<file path="src/rtl/mc_ctrl_pkg.sv">
// rtl/mc_ctrl_pkg.sv - shared encodings for the multi-cycle MIPS main controller
// Holds ALUOp_* codes, state codes, opcode/funct constants, operand-B and
// next-PC select encodings, the latched instruction class and its decoder.
package mc_ctrl_pkg;

  // ALU operation codes driven on AluCtrl
  localparam logic [4:0] ALUOp_NOP  = 5'd0;
  localparam logic [4:0] ALUOp_ADD  = 5'd1;
  localparam logic [4:0] ALUOp_ADDU = 5'd2;
  localparam logic [4:0] ALUOp_SUB  = 5'd3;
  localparam logic [4:0] ALUOp_SUBU = 5'd4;
  localparam logic [4:0] ALUOp_AND  = 5'd5;
  localparam logic [4:0] ALUOp_OR   = 5'd6;
  localparam logic [4:0] ALUOp_SLT  = 5'd7;
  localparam logic [4:0] ALUOp_SLL  = 5'd8;
  localparam logic [4:0] ALUOp_SRL  = 5'd9;
  localparam logic [4:0] ALUOp_EQL  = 5'd10;
  localparam logic [4:0] ALUOp_BNE  = 5'd11;

  // Opcodes (IR[31:26])
  localparam logic [5:0] OP_RTYPE = 6'b000000;
  localparam logic [5:0] OP_LW    = 6'b100011;
  localparam logic [5:0] OP_SW    = 6'b101011;
  localparam logic [5:0] OP_BEQ   = 6'b000100;
  localparam logic [5:0] OP_BNE   = 6'b000101;
  localparam logic [5:0] OP_J     = 6'b000010;
  localparam logic [5:0] OP_ADDI  = 6'b001000;
  localparam logic [5:0] OP_ADDIU = 6'b001001;
  localparam logic [5:0] OP_ORI   = 6'b001101;

  // R-type funct codes (IR[5:0])
  localparam logic [5:0] FN_ADD  = 6'b100000;
  localparam logic [5:0] FN_ADDU = 6'b100001;
  localparam logic [5:0] FN_SUB  = 6'b100010;
  localparam logic [5:0] FN_SUBU = 6'b100011;
  localparam logic [5:0] FN_AND  = 6'b100100;
  localparam logic [5:0] FN_OR   = 6'b100101;
  localparam logic [5:0] FN_SLT  = 6'b101010;
  localparam logic [5:0] FN_SLL  = 6'b000000;
  localparam logic [5:0] FN_SRL  = 6'b000010;

  // AluSrcB selects
  localparam logic [2:0] SRCB_REG    = 3'd0;
  localparam logic [2:0] SRCB_FOUR   = 3'd1;
  localparam logic [2:0] SRCB_SEXT   = 3'd2;
  localparam logic [2:0] SRCB_ZEXT   = 3'd3;
  localparam logic [2:0] SRCB_BRANCH = 3'd4;

  // PCSrc selects
  localparam logic [1:0] PCSRC_ALU    = 2'd0;
  localparam logic [1:0] PCSRC_ALUOUT = 2'd1;
  localparam logic [1:0] PCSRC_JUMP   = 2'd2;

  typedef enum logic [2:0] {
    S_FETCH  = 3'd0,
    S_DECODE = 3'd1,
    S_EXEC   = 3'd2,
    S_MEM    = 3'd3,
    S_WB     = 3'd4
  } mcState_e;

  typedef enum logic [3:0] {
    CL_NONE = 4'd0,
    CL_R,
    CL_ADDI,
    CL_ADDIU,
    CL_ORI,
    CL_LW,
    CL_SW,
    CL_BEQ,
    CL_BNE,
    CL_J,
    CL_ILL
  } instrClass_e;

  // Any opcode or R-type funct not listed maps to CL_ILL.
  function automatic instrClass_e decodeClass(input logic [5:0] op, input logic [5:0] funct);
    instrClass_e cls;
    cls = CL_ILL;
    case (op)
      OP_RTYPE: begin
        case (funct)
          FN_ADD, FN_ADDU, FN_SUB, FN_SUBU,
          FN_AND, FN_OR, FN_SLT, FN_SLL, FN_SRL: cls = CL_R;
          default: cls = CL_ILL;
        endcase
      end
      OP_LW:    cls = CL_LW;
      OP_SW:    cls = CL_SW;
      OP_BEQ:   cls = CL_BEQ;
      OP_BNE:   cls = CL_BNE;
      OP_J:     cls = CL_J;
      OP_ADDI:  cls = CL_ADDI;
      OP_ADDIU: cls = CL_ADDIU;
      OP_ORI:   cls = CL_ORI;
      default:  cls = CL_ILL;
    endcase
    return cls;
  endfunction

endpackage

</file>
<file path="src/rtl/mc_ctrl_if.sv">
// rtl/mc_ctrl_if.sv - control/status bundle between mc_ctrl and the datapath
// master: controller side (drives enables/selects, reads Op/Funct/Zero/MemReady)
// slave:  datapath side
interface mc_ctrl_if;
  logic [5:0] Op;
  logic [5:0] Funct;
  logic       Zero;
  logic       MemReady;

  logic       PCWr;
  logic [1:0] PCSrc;
  logic       IRWr;
  logic       MemRd;
  logic       MemWr;
  logic       IorD;
  logic       RegWr;
  logic       RegDst;
  logic       MemToReg;
  logic       AluSrcA;
  logic [2:0] AluSrcB;
  logic [4:0] AluCtrl;
  logic       IllegalOp;
  logic [2:0] State;

  modport master (
    input  Op, Funct, Zero, MemReady,
    output PCWr, PCSrc, IRWr, MemRd, MemWr, IorD, RegWr, RegDst, MemToReg,
           AluSrcA, AluSrcB, AluCtrl, IllegalOp, State
  );

  modport slave (
    output Op, Funct, Zero, MemReady,
    input  PCWr, PCSrc, IRWr, MemRd, MemWr, IorD, RegWr, RegDst, MemToReg,
           AluSrcA, AluSrcB, AluCtrl, IllegalOp, State
  );
endinterface

</file>
<file path="src/rtl/mc_ctrl_alu_dec.sv">
// rtl/mc_ctrl_alu_dec.sv - EXEC-state ALU operation and operand-select decode
// Ports: instrClass (latched class), funct (IR[5:0]) in;
//        aluCtrl, aluSrcA, aluSrcB out. Purely combinational.
module mc_alu_dec
  import mc_ctrl_pkg::*;
(
  input  instrClass_e instrClass,
  input  logic [5:0]  funct,
  output logic [4:0]  aluCtrl,
  output logic        aluSrcA,
  output logic [2:0]  aluSrcB
);

  always_comb begin
    aluCtrl = ALUOp_ADDU;
    aluSrcA = 1'b1;
    aluSrcB = SRCB_REG;
    case (instrClass)
      CL_R: begin
        case (funct)
          FN_ADD:  aluCtrl = ALUOp_ADD;
          FN_ADDU: aluCtrl = ALUOp_ADDU;
          FN_SUB:  aluCtrl = ALUOp_SUB;
          FN_SUBU: aluCtrl = ALUOp_SUBU;
          FN_AND:  aluCtrl = ALUOp_AND;
          FN_OR:   aluCtrl = ALUOp_OR;
          FN_SLT:  aluCtrl = ALUOp_SLT;
          // Shift amount sits in imm[10:6], so route the immediate to port B.
          FN_SLL: begin
            aluCtrl = ALUOp_SLL;
            aluSrcB = SRCB_SEXT;
          end
          FN_SRL: begin
            aluCtrl = ALUOp_SRL;
            aluSrcB = SRCB_SEXT;
          end
          default: aluCtrl = ALUOp_ADDU;
        endcase
      end
      CL_ADDI: begin
        aluCtrl = ALUOp_ADD;
        aluSrcB = SRCB_SEXT;
      end
      CL_ADDIU, CL_LW, CL_SW: begin
        aluCtrl = ALUOp_ADDU;
        aluSrcB = SRCB_SEXT;
      end
      CL_ORI: begin
        aluCtrl = ALUOp_OR;
        aluSrcB = SRCB_ZEXT;
      end
      CL_BEQ:  aluCtrl = ALUOp_EQL;
      CL_BNE:  aluCtrl = ALUOp_BNE;
      default: aluCtrl = ALUOp_ADDU;
    endcase
  end

endmodule

</file>
<file path="src/rtl/mc_ctrl.sv">
// rtl/mc_ctrl.sv - multi-cycle MIPS main controller (FETCH/DECODE/EXEC/MEM/WB)
// Ports: clk, rst (sync, active-high); bus (mc_ctrl_if.master) carrying
//        Op/Funct/Zero/MemReady in and PC/IR/memory/register-file enables,
//        ALU selects, AluCtrl, IllegalOp and State out.
// Macro MC_CTRL_MEM_WAIT_EN: FETCH and MEM hold until MemReady=1.
module mc_ctrl
  import mc_ctrl_pkg::*;
(
  input  logic     clk,
  input  logic     rst,
  mc_ctrl_if.master bus
);

  mcState_e    state, stateNext;
  instrClass_e instrClass, classNext;
  instrClass_e decodedClass;

  logic       pcWr, irWr, memRd, memWr, iorD, regWr, regDst, memToReg;
  logic       aluSrcA, illegalOp;
  logic [1:0] pcSrc;
  logic [2:0] aluSrcB;
  logic [4:0] aluCtrl;

  logic [4:0] decAluCtrl;
  logic       decAluSrcA;
  logic [2:0] decAluSrcB;
  logic       memDone;

`ifdef MC_CTRL_MEM_WAIT_EN
  assign memDone = bus.MemReady;
`else
  // Memory always completes in one cycle; MemReady has no effect here.
  logic unusedMemReady;
  assign memDone        = 1'b1;
  assign unusedMemReady = bus.MemReady;
`endif

  // Op/Funct are only meaningful once IR has been loaded, i.e. from DECODE on.
  assign decodedClass = decodeClass(bus.Op, bus.Funct);

  mc_alu_dec u_aluDec (
    .instrClass(instrClass),
    .funct     (bus.Funct),
    .aluCtrl   (decAluCtrl),
    .aluSrcA   (decAluSrcA),
    .aluSrcB   (decAluSrcB)
  );

  always_ff @(posedge clk) begin
    if (rst) begin
      state      <= S_FETCH;
      instrClass <= CL_NONE;
    end else begin
      state      <= stateNext;
      instrClass <= classNext;
    end
  end

  always_comb begin
    stateNext = state;
    classNext = instrClass;
    pcWr      = 1'b0;
    pcSrc     = PCSRC_ALU;
    irWr      = 1'b0;
    memRd     = 1'b0;
    memWr     = 1'b0;
    iorD      = 1'b0;
    regWr     = 1'b0;
    regDst    = 1'b0;
    memToReg  = 1'b0;
    aluSrcA   = 1'b0;
    aluSrcB   = SRCB_REG;
    aluCtrl   = ALUOp_ADDU;
    illegalOp = 1'b0;

    // While rst is high every output stays at its idle value, so a reset
    // landing mid-instruction cannot leak a write.
    if (!rst) begin
      case (state)
        S_FETCH: begin
          memRd   = 1'b1;
          aluSrcB = SRCB_FOUR;
          irWr    = memDone;
          pcWr    = memDone;
          if (memDone) stateNext = S_DECODE;
        end
        S_DECODE: begin
          classNext = decodedClass;
          aluSrcB   = SRCB_BRANCH;
          case (decodedClass)
            CL_J: begin
              pcWr      = 1'b1;
              pcSrc     = PCSRC_JUMP;
              stateNext = S_FETCH;
            end
            CL_ILL: begin
              illegalOp = 1'b1;
              stateNext = S_FETCH;
            end
            default: stateNext = S_EXEC;
          endcase
        end
        S_EXEC: begin
          aluCtrl = decAluCtrl;
          aluSrcA = decAluSrcA;
          aluSrcB = decAluSrcB;
          case (instrClass)
            CL_LW, CL_SW: stateNext = S_MEM;
            CL_BEQ, CL_BNE: begin
              // ALU is combinational: Zero is valid in this same cycle.
              pcWr      = bus.Zero;
              pcSrc     = PCSRC_ALUOUT;
              stateNext = S_FETCH;
            end
            default: stateNext = S_WB;
          endcase
        end
        S_MEM: begin
          iorD  = 1'b1;
          memRd = (instrClass == CL_LW);
          memWr = (instrClass == CL_SW);
          if (memDone) stateNext = (instrClass == CL_LW) ? S_WB : S_FETCH;
        end
        S_WB: begin
          regWr     = 1'b1;
          regDst    = (instrClass == CL_R);
          memToReg  = (instrClass == CL_LW);
          stateNext = S_FETCH;
        end
        default: stateNext = S_FETCH;
      endcase
    end
  end

  assign bus.PCWr      = pcWr;
  assign bus.PCSrc     = pcSrc;
  assign bus.IRWr      = irWr;
  assign bus.MemRd     = memRd;
  assign bus.MemWr     = memWr;
  assign bus.IorD      = iorD;
  assign bus.RegWr     = regWr;
  assign bus.RegDst    = regDst;
  assign bus.MemToReg  = memToReg;
  assign bus.AluSrcA   = aluSrcA;
  assign bus.AluSrcB   = aluSrcB;
  assign bus.AluCtrl   = aluCtrl;
  assign bus.IllegalOp = illegalOp;
  assign bus.State     = state;

endmodule

</file>
<file path="src/flat_wrapper.sv">
// flat-port wrapper written by rule: the top's interface ports become plain ports
module mc_ctrl_flat import mc_ctrl_pkg::*;
  (clk, rst, bus_Op, bus_Funct, bus_Zero, bus_MemReady, bus_PCWr, bus_PCSrc, bus_IRWr, bus_MemRd, bus_MemWr, bus_IorD, bus_RegWr, bus_RegDst, bus_MemToReg, bus_AluSrcA, bus_AluSrcB, bus_AluCtrl, bus_IllegalOp, bus_State);
  mc_ctrl_if bus_i ();
  input  logic clk;
  input  logic rst;
  input wire logic [$bits(bus_i.Op)-1:0] bus_Op;
  input wire logic [$bits(bus_i.Funct)-1:0] bus_Funct;
  input wire logic [$bits(bus_i.Zero)-1:0] bus_Zero;
  input wire logic [$bits(bus_i.MemReady)-1:0] bus_MemReady;
  output wire logic [$bits(bus_i.PCWr)-1:0] bus_PCWr;
  output wire logic [$bits(bus_i.PCSrc)-1:0] bus_PCSrc;
  output wire logic [$bits(bus_i.IRWr)-1:0] bus_IRWr;
  output wire logic [$bits(bus_i.MemRd)-1:0] bus_MemRd;
  output wire logic [$bits(bus_i.MemWr)-1:0] bus_MemWr;
  output wire logic [$bits(bus_i.IorD)-1:0] bus_IorD;
  output wire logic [$bits(bus_i.RegWr)-1:0] bus_RegWr;
  output wire logic [$bits(bus_i.RegDst)-1:0] bus_RegDst;
  output wire logic [$bits(bus_i.MemToReg)-1:0] bus_MemToReg;
  output wire logic [$bits(bus_i.AluSrcA)-1:0] bus_AluSrcA;
  output wire logic [$bits(bus_i.AluSrcB)-1:0] bus_AluSrcB;
  output wire logic [$bits(bus_i.AluCtrl)-1:0] bus_AluCtrl;
  output wire logic [$bits(bus_i.IllegalOp)-1:0] bus_IllegalOp;
  output wire logic [$bits(bus_i.State)-1:0] bus_State;
  assign bus_i.Op = bus_Op;
  assign bus_i.Funct = bus_Funct;
  assign bus_i.Zero = bus_Zero;
  assign bus_i.MemReady = bus_MemReady;
  assign bus_PCWr = bus_i.PCWr;
  assign bus_PCSrc = bus_i.PCSrc;
  assign bus_IRWr = bus_i.IRWr;
  assign bus_MemRd = bus_i.MemRd;
  assign bus_MemWr = bus_i.MemWr;
  assign bus_IorD = bus_i.IorD;
  assign bus_RegWr = bus_i.RegWr;
  assign bus_RegDst = bus_i.RegDst;
  assign bus_MemToReg = bus_i.MemToReg;
  assign bus_AluSrcA = bus_i.AluSrcA;
  assign bus_AluSrcB = bus_i.AluSrcB;
  assign bus_AluCtrl = bus_i.AluCtrl;
  assign bus_IllegalOp = bus_i.IllegalOp;
  assign bus_State = bus_i.State;
  mc_ctrl u_core (.clk(clk), .rst(rst), .bus(bus_i));
endmodule
</file>
<file path="config.mk">
export PLATFORM = ihp-sg13g2
export DESIGN_NAME = mc_ctrl_flat
export DESIGN_NICKNAME = d
export VERILOG_FILES = /design/src/rtl/mc_ctrl_pkg.sv /design/src/rtl/mc_ctrl_if.sv /design/src/rtl/mc_ctrl_alu_dec.sv /design/src/rtl/mc_ctrl.sv /design/src/flat_wrapper.sv
export SDC_FILE = /design/constraint.sdc
export NUM_CORES = 1
export LEC_CHECK = 0
export BUFFER_PORTS_ARGS = -buffer_cell sg13g2_buf_4
export CAP_MARGIN = 20
export CELL_PAD_IN_SITES_DETAIL_PLACEMENT = 0
export CELL_PAD_IN_SITES_GLOBAL_PLACEMENT = 1
export CORE_AREA = 20 20 90 93
export DETAILED_ROUTE_END_ITERATION = 10
export DIE_AREA = 0 0 110 113
export GPL_ROUTABILITY_DRIVEN = 0
export PLACE_DENSITY = 0.9
export SETUP_SLACK_MARGIN = 0.02
export SLEW_MARGIN = 20
export SYNTH_ARGS = -nofsm -noshare
export SYNTH_HDL_FRONTEND = slang
export SYNTH_HIERARCHICAL = 1
export SYNTH_SLANG_ARGS = --single-unit
</file>
<file path="constraint.sdc">
create_clock -name clk -period 3.75 [get_ports clk]
set_clock_uncertainty 0.15 [all_clocks]
set_input_delay 0.9375 -clock clk [delete_from_list [all_inputs] [get_ports clk]]
set_output_delay 0.9375 -clock clk [all_outputs]
set_load 0.01 [all_outputs]
</file>
==> results.sh, run 1 <==
export IMPL_taps=0
export IMPL_vias=1357
export IMPL_hpwl_um=4050
export IMPL_slew_violations=0
export IMPL_ctsResizeCount=0
export IMPL_io_buffers=36
export IMPL_yosysWarnings=5
export IMPL_arrival_ps=1850
export IMPL_rows=18
export IMPL_yosys_cell_types_count=32
export IMPL_die_y_um=113
export IMPL_die_x_um=110
export IMPL_setup_tns_ps=0
export IMPL_crit_type="in -> out"
export IMPL_track_usage_pct=5.59
export IMPL_max_freq_ghz=0.341
export IMPL_max_stage_delay_ps=170
export IMPL_cp_max_fo=8
export IMPL_finalPower_mw=0.237
export IMPL_setup_viol=0
export IMPL_drc=0
export IMPL_diodes=0
export IMPL_status="complete, no violations"
export IMPL_cts_sinks=7
export IMPL_syn_inst=173
export IMPL_path_buf_inv=3
export IMPL_required_ps=2660
export IMPL_antenna_found_initial=0
export IMPL_r2r_start="u_core/instrClass[2]"
export IMPL_worst_slew_pin_slew_ps=275
export IMPL_wl_um=4790
export IMPL_crit_start="bus_Op[0]"
export IMPL_vias_per_cell=6.09
export IMPL_area_growth_pct=32.5
export IMPL_post_cts_repair_setup_buffers=0
export IMPL_root_buffer="buf_4"
export IMPL_synthesis_area_mm2=0.00192
export IMPL_hold_violations=0
export IMPL_fillers=284
export IMPL_path_clk_slew_ps=30
export IMPL_dr_first_iter_drc_count=114
export IMPL_nNetsFinal=240
export IMPL_max_clock_path_buffers=2
export IMPL_rsz0062_at_grt="false"
export IMPL_crit_path_top_delay_cell="and3_1"
export IMPL_dieArea_mm2=0.0124
export IMPL_ir_worst_vdd_mv=1.66
export IMPL_grt_pass1_wl_um=7950
export IMPL_hp_class="reg -> reg"
export IMPL_fin_crit_sh_pct=78.2
export IMPL_fin_crit_ps=2930
export IMPL_worst_setup_path_start_kind="input pin"
export IMPL_drive_above_1_share_pct=23.3
export IMPL_yosysSeqAreaShare_pct=17.9
export IMPL_crit_chain="buf_4 > buf_1 > xnor2_1 > a22oi_1 > o21ai_1 > a22oi_1 > and3_1 > buf_4"
export IMPL_relSlewSlack_pct=89.0
export IMPL_grt_overflow=0
export IMPL_wire_per_inst_um=21.5
export IMPL_drv_fanout=0
export IMPL_core_region_area_mm2=0.00474
export IMPL_leakage_nw=153
export IMPL_syn_area_per_cell_um2=11.1
export IMPL_critPathTopFamily="compound AO/OA/AOI/OAI gates"
export IMPL_clkLatencyLatePin_ps=160
export IMPL_htree_levels=1
export IMPL_power_density_mw_per_mm2=93.2
export IMPL_dr_pass1_iters=5
export IMPL_ant_nets=0
export IMPL_cts_buffers_inserted=3
export IMPL_cap_violations=0
export IMPL_synth_seq_cells=7
export IMPL_postCtsHoldBufs=0
export IMPL_grt_pass1_vias=1315
export IMPL_initial_core_util_pct=40.5
export IMPL_num_io_pins=39
export IMPL_cts_tree="done"
export IMPL_critPathCaptureType="primary output"
export IMPL_final_util_pct=53.6
export IMPL_min_delay_start="u_core/instrClass[2]"
export IMPL_grt_max_degree=9
kinds of logic after synthesis:
logic type      count (synthesis)  share of synthesized area (%)
simple gates                  104                           51.9
compound gates                 35                           18.5
buf+inv                        20                           7.47
flops                           7                           17.9
xor+xnor                        4                           3.03
other cells                     3                           1.14
power breakdown:
part           switching [mW]  internal, mW
combinational          0.0411        0.0369
sequential            0.00341         0.106
clock                  0.0191        0.0300
total                  0.0636         0.173
worst min-delay path: cells and delay by family (launching register included):
| kind | cells | cell delay (ps) |
|---|---|---|
| flip-flops | 1 | 210 |
| AND/OR/NAND/NOR | 1 | 40 |
| AO/OA/AOI/OAI | 1 | 90 |
placed cells by master (no fill, tap or decap), drive strengths merged, types with 7 or more instances in the layout:
cell type  Yosys  routed
buf            7      49
nand2b        10      10
and2          10      10
tiehi          2       8
dfrbpq         7       7
o21ai          9       9
nand2          8       8
nor3          13      13
nor2          22      22
inv           13      14
nand3          9       9
nor2b         12      12
a21oi         14      14
through the flow:
step | cell area, um2 | instances | setup slack, ps | hold slack, ps
global placement | 2490 | 219 | 819 | 200
CTS | 2540 | 223 | 798 | 214
global route | 2540 | 223 | 718 | 229
detailed placement | 2490 | 219 | 801 | 203
floorplan | 1970 | 180 | 1070 | 208
finish | 2540 | 223 | 817 | 215
sequential cells by signal (all words and copies together) (netlist names):
signal	flops
u_core/bus.State	3
u_core/instrClass	4
final timing paths:
| kind | slack, ps | endpoint | depth (start not counted) |
|---|---|---|---|
| worst min register to register | 210 | u_core/instrClass[2] | 2 |
| worst max-delay path | 820 | bus_IllegalOp | 8 |
| worst max register to register | 2470 | u_core/bus.State[2] | 4 |
| worst min-delay path | 210 | u_core/instrClass[2] | 2 |
metal layers:
| layer | GRT usage (%) | vias up | wire length [um] |
|---|---|---|---|
| Metal1 | - | 688 | - |
| Metal2 | 15.7 | 608 | 2590 |
| Metal3 | 7.61 | 61 | 1930 |
| Metal4 | 0.279 | 0 | 272 |
| Metal5 | 0 | - | 0 |
area by class of cell:
type | count | area [um2] | area share, %
multi-input combinational | 143 | 1410 | 55.5
timing repair buffer | 46 | 595 | 23.4
clock buffer | 3 | 43.5 | 1.71
clock inverter | 1 | 5.44 | 0.214
sequential | 7 | 343 | 13.5
tie | 10 | 72.6 | 2.86
inverter | 13 | 70.8 | 2.79
synthesized netlist by cell type:
| cell type | count | area share [%] |
|---|---|---|
| nor2_1 | 18 | 6.8 |
| nand4_1 | 3 | 1.7 |
| nand3_1 | 9 | 4.3 |
| xnor2_1 | 4 | 3.0 |
| dfrbpq_1 | 7 | 18 |
| a21oi_1 | 14 | 6.6 |
| and3_1 | 2 | 1.3 |
| and2_1 | 10 | 4.7 |
| nand2b_1 | 8 | 3.8 |
| buf_1 | 3 | 1.1 |
| or2_2 | 1 | 0.57 |
| tiehi | 2 | 0.76 |
| a22oi_1 | 5 | 2.8 |
| nor3_1 | 9 | 4.3 |
| or2_1 | 5 | 2.4 |
| o21ai_1 | 9 | 4.3 |
| a221oi_1 | 2 | 1.5 |
| nand2_1 | 8 | 3.0 |
| nand2b_2 | 2 | 1.5 |
| or4_1 | 1 | 0.76 |
| nor3_2 | 4 | 3.4 |
| and4_1 | 1 | 0.76 |
| nor2b_1 | 10 | 4.7 |
| buf_8 | 1 | 1.2 |
| nor2_2 | 4 | 2.3 |
| buf_2 | 3 | 1.4 |
| tielo | 1 | 0.38 |
| nor4_1 | 3 | 1.7 |
| a21o_1 | 5 | 3.3 |
| inv_1 | 13 | 3.7 |
| nand3b_1 | 4 | 2.6 |
| nor2b_2 | 2 | 1.3 |
(Power assumes the default switching activity.)
==> run 2, diff against run 1 <==
- CORE_AREA: 20 20 90 93 -> 20 20 105 92
- DIE_AREA: 0 0 110 113 -> 0 0 125 112
- PLACE_DENSITY: 0.9 -> 0.81
- clock period: 3.75 -> 2.4 ns (I/O delays scaled with it)
==> results.sh, run 2 (synthesis results as in run 1) <==
export IMPL_max_clock_path_buffers=2
export IMPL_vias=1219
export IMPL_rsz0062_at_grt="false"
export IMPL_worst_slew_pin_slew_ps=247
export IMPL_initial_core_util_pct=33.4
export IMPL_mostFrequentLayoutCells="39 x buf_4, 18 x nor2_1, 14 x inv_1, 14 x a21oi_1"
export IMPL_fin_crit_sh_pct=94.3
export IMPL_wire_per_inst_um=19.9
export IMPL_grt_pass1_vias=1288
export IMPL_nNetsFinal=239
export IMPL_wl_um=4420
export IMPL_dp_slack_ps=140
export IMPL_grt_overflow=0
export IMPL_crit_type="in -> out"
export IMPL_hold_ws_ps=170
export IMPL_ir_worst_vdd_mv=1.56
export IMPL_arrival_ps=1510
export IMPL_clkLatencyLatePin_ps=160
export IMPL_path_clk_slew_ps=30
export IMPL_leakage_nw=213
export IMPL_fin_crit_ps=2260
export IMPL_power_density_mw_per_mm2=144
export IMPL_final_util_pct=44.1
export IMPL_dr_pass1_iters=3
export IMPL_dieArea_mm2=0.0140
export IMPL_die_x_um=125
export IMPL_top_register="u_core/instrClass"
export IMPL_track_usage_pct=4.50
export IMPL_ctsResizeCount=0
export IMPL_largest_reg_flops=4
export IMPL_antenna_found_initial=0
export IMPL_setup_viol=0
export IMPL_drv_fanout=0
export IMPL_taps=0
export IMPL_layout_commonest_cell="buf_4"
export IMPL_num_io_pins=39
export IMPL_worst_setup_path_start_kind="input pin"
export IMPL_diodes=0
export IMPL_cts_buffers_inserted=3
export IMPL_vias_per_cell=5.49
export IMPL_hpwl_um=3770
export IMPL_cts_tree="done"
export IMPL_die_y_um=112
export IMPL_dr_first_iter_drc_count=30
export IMPL_htree_levels=1
export IMPL_drc=0
export IMPL_core_region_area_mm2=0.00575
export IMPL_post_cts_repair_setup_buffers=0
export IMPL_cp_max_fo=8
export IMPL_drive_above_1_share_pct=23.4
export IMPL_cap_violations=0
export IMPL_slew_violations=0
export IMPL_hold_violations=0
export IMPL_root_buffer="buf_4"
export IMPL_hp_class="reg -> reg"
export IMPL_max_freq_ghz=0.442
export IMPL_required_ps=1650
export IMPL_io_buffers=36
export IMPL_relSlewSlack_pct=90.1
export IMPL_grt_max_degree=9
export IMPL_grt_pass1_wl_um=7500
export IMPL_status="complete, no violations"
export IMPL_area_growth_pct=32.1
export IMPL_ant_nets=0
export IMPL_critPathCaptureType="primary output"
export IMPL_worst_slack_ps=137
export IMPL_rows=18
export IMPL_postCtsHoldBufs=0
export IMPL_cts_sinks=7
export IMPL_setup_tns_ps=0
[run 2: final timing paths]
path                        start                    to  slack, ps  depth (start not counted)
max                     bus_Op[3]              bus_PCWr        140                          7
min          u_core/instrClass[3]  u_core/instrClass[3]        170                          2
max reg2reg   u_core/bus.State[0]  u_core/instrClass[3]       1200                          6
min reg2reg  u_core/instrClass[3]  u_core/instrClass[3]        170                          2
[run 2: per-layer routing]
metal / vias to the layer above / GRT usage, % / wire length [um]
Metal1: 685 / - / -
Metal2: 530 / 11.0 / 2340
Metal3: 4 / 7.44 / 2070
Metal4: 0 / 0 / 7
Metal5: - / 0 / 0
[run 2: layout make-up]
class                   count  area [um2]
flip-flops and latches      7         343
fillers                   368        3220
tie cells                  10        72.6
repair buffers             45         588
multi-input cells         143        1410
clock inverters             1        5.44
inverters                  13        70.8
clock buffers               3        43.5
[run 2: power breakdown]
group	switching (mW)	internal (mW)	total [mW]
clock network	0.0285	0.0469	0.0755
registers	0.00517	0.166	0.171
logic	0.0615	0.0573	0.119
[run 2: metrics by stage]
step	total power, mW	instances	area, um2
final	0.365	222	2530
after CTS	0.368	222	2530
after detailed placement	0.292	218	2480
after global routing	0.388	222	2530
after floorplan	0.245	180	1970
after global placement	0.292	218	2480
[run 2: critical path: stages]
cell	delay (ps)
buf_4	80
or4_1	260
nand3b_1	200
and2_1	130
nor3_2	70
a21o_1	90
buf_4	90
==> run 3, diff against run 2 <==
- CELL_PAD_IN_SITES_GLOBAL_PLACEMENT: 1 -> 2
- CORE_AREA: 20 20 105 92 -> 20 20 116 100
- DIE_AREA: 0 0 125 112 -> 0 0 136 120
- PLACE_DENSITY: 0.81 -> 0.82
==> results.sh, run 3 (synthesis results as in run 1) <==
export IMPL_root_buffer="buf_4"
export IMPL_dr_first_iter_drc_count=57
export IMPL_r2r_end="u_core/instrClass[3]"
export IMPL_cts_tree="done"
export IMPL_layout_commonest_cell="buf_4"
export IMPL_hold_ws_ps=184
export IMPL_initial_core_util_pct=26.6
export IMPL_num_io_pins=39
export IMPL_max_clock_path_buffers=2
export IMPL_core_region_area_mm2=0.00722
export IMPL_drive_above_1_share_pct=23.9
export IMPL_fin_crit_ps=2270
export IMPL_crit_start="bus_Op[3]"
export IMPL_r2r_slack_ps=1200
export IMPL_critPathCaptureType="primary output"
export IMPL_drc=0
export IMPL_largest_reg_flops=4
export IMPL_die_y_um=120
export IMPL_worst_slack_ps=129
export IMPL_path_clk_slew_ps=30
export IMPL_track_usage_pct=4.17
export IMPL_ant_nets=0
export IMPL_slew_violations=0
export IMPL_drv_fanout=0
export IMPL_wire_per_inst_um=21.2
export IMPL_grt_overflow=0
export IMPL_setup_worst_path_end="bus_PCWr"
export IMPL_path_depth=7
export IMPL_status="complete, no violations"
export IMPL_critPathTopFamily="simple AND/OR/NAND/NOR gates"
export IMPL_max_freq_ghz=0.440
export IMPL_post_cts_repair_setup_buffers=0
export IMPL_relSlewSlack_pct=89.5
export IMPL_worst_setup_path_start_kind="input pin"
export IMPL_taps=0
export IMPL_setup_viol=0
export IMPL_vias_per_cell=5.63
export IMPL_cts_buffers_inserted=3
export IMPL_clkLatencyLatePin_ps=160
export IMPL_hp_class="reg -> reg"
export IMPL_vias=1250
export IMPL_worst_slew_pin_slew_ps=264
export IMPL_arrival_ps=1520
export IMPL_cp_max_fo=8
export IMPL_path_buf_inv=2
export IMPL_htree_levels=1
export IMPL_r2r_start="u_core/bus.State[0]"
export IMPL_rows=20
export IMPL_mostFrequentLayoutCells="39 x buf_4, 18 x nor2_1, 14 x inv_1, 14 x a21oi_1"
export IMPL_cts_sinks=7
export IMPL_top_register="u_core/instrClass"
export IMPL_post_dp_cell_area_mm2=0.00249
export IMPL_dr_pass1_iters=4
export IMPL_area_growth_pct=32.2
export IMPL_io_buffers=36
export IMPL_max_stage_delay_ps=270
export IMPL_grt_max_degree=9
export IMPL_rsz0062_at_grt="false"
export IMPL_required_ps=1650
export IMPL_nNetsFinal=239
export IMPL_crit_path_top_delay_cell="or4_1"
export IMPL_cap_violations=0
export IMPL_dp_slack_ps=121
export IMPL_hpwl_um=4010
export IMPL_grt_pass1_vias=1349
export IMPL_setup_tns_ps=0
export IMPL_ff2ff_path_depth=6
export IMPL_finalPower_mw=0.365
export IMPL_crit_chain="buf_4 > or4_1 > nand3b_1 > and2_1 > nor3_2 > a21o_1 > buf_4"
export IMPL_power_density_mw_per_mm2=144
export IMPL_ir_worst_vdd_mv=1.64
export IMPL_die_x_um=136
export IMPL_crit_type="in -> out"
export IMPL_hold_violations=0
export IMPL_leakage_nw=299
export IMPL_antenna_found_initial=0
export IMPL_final_area_mm2=0.00253
export IMPL_wl_um=4720
export IMPL_dieArea_mm2=0.0163
export IMPL_ctsResizeCount=0
export IMPL_diodes=0
export IMPL_postCtsHoldBufs=0
export IMPL_crit_path_frequent_cell="buf_4"
export IMPL_grt_pass1_wl_um=7880
export IMPL_fin_crit_sh_pct=94.6
export IMPL_fillers=513
run 3: metal layers:
layer   global-route usage [%]  wire [um]  part of all wire [%]
Metal3                    7.15       2220                    47
Metal5                       0          0                     0
Metal2                    9.80       2450                    52
Metal4                       0         48                   1.0
run 3: area by class of cell:
class | count | area, um2 | area share, %
Multi-Input combinational cell | 143 | 1410 | 55.6
Timing Repair Buffer | 45 | 590 | 23.3
Sequential cell | 7 | 343 | 13.5
Tie cell | 10 | 72.6 | 2.86
Inverter | 13 | 70.8 | 2.79
Clock buffer | 3 | 43.5 | 1.72
Clock inverter | 1 | 5.44 | 0.215
run 3: worst min-delay path, stage by stage, from the launching register on:
cell and delay, ps:
dfrbpq_1 180, inv_1 50, a221oi_1 70
run 3: where the power goes:
part / internal [mW] / switching (mW)
clock network: 0.0469 / 0.0280
registers: 0.166 / 0.00664
logic: 0.0575 / 0.0598
run 3: worst min-delay path by stage:
| stage | from | end | slack [ps] | depth (start not counted) |
|---|---|---|---|---|
| CTS | u_core/instrClass[3] | u_core/instrClass[3] | 190 | 2 |
| global placement | u_core/instrClass[3] | u_core/instrClass[3] | 180 | 2 |
| global route | u_core/instrClass[3] | u_core/instrClass[3] | 220 | 2 |
| finish | u_core/instrClass[3] | u_core/instrClass[3] | 180 | 2 |
| floorplan | u_core/instrClass[3] | u_core/instrClass[3] | 210 | 2 |
| detailed placement | u_core/instrClass[3] | u_core/instrClass[3] | 180 | 2 |
run 3: stage by stage:
step	util, %	instances
after floorplan	-	180
after global placement	34.4	218
after detailed placement	34.4	218
after CTS	35.1	222
after global routing	35.1	222
final	35.1	222
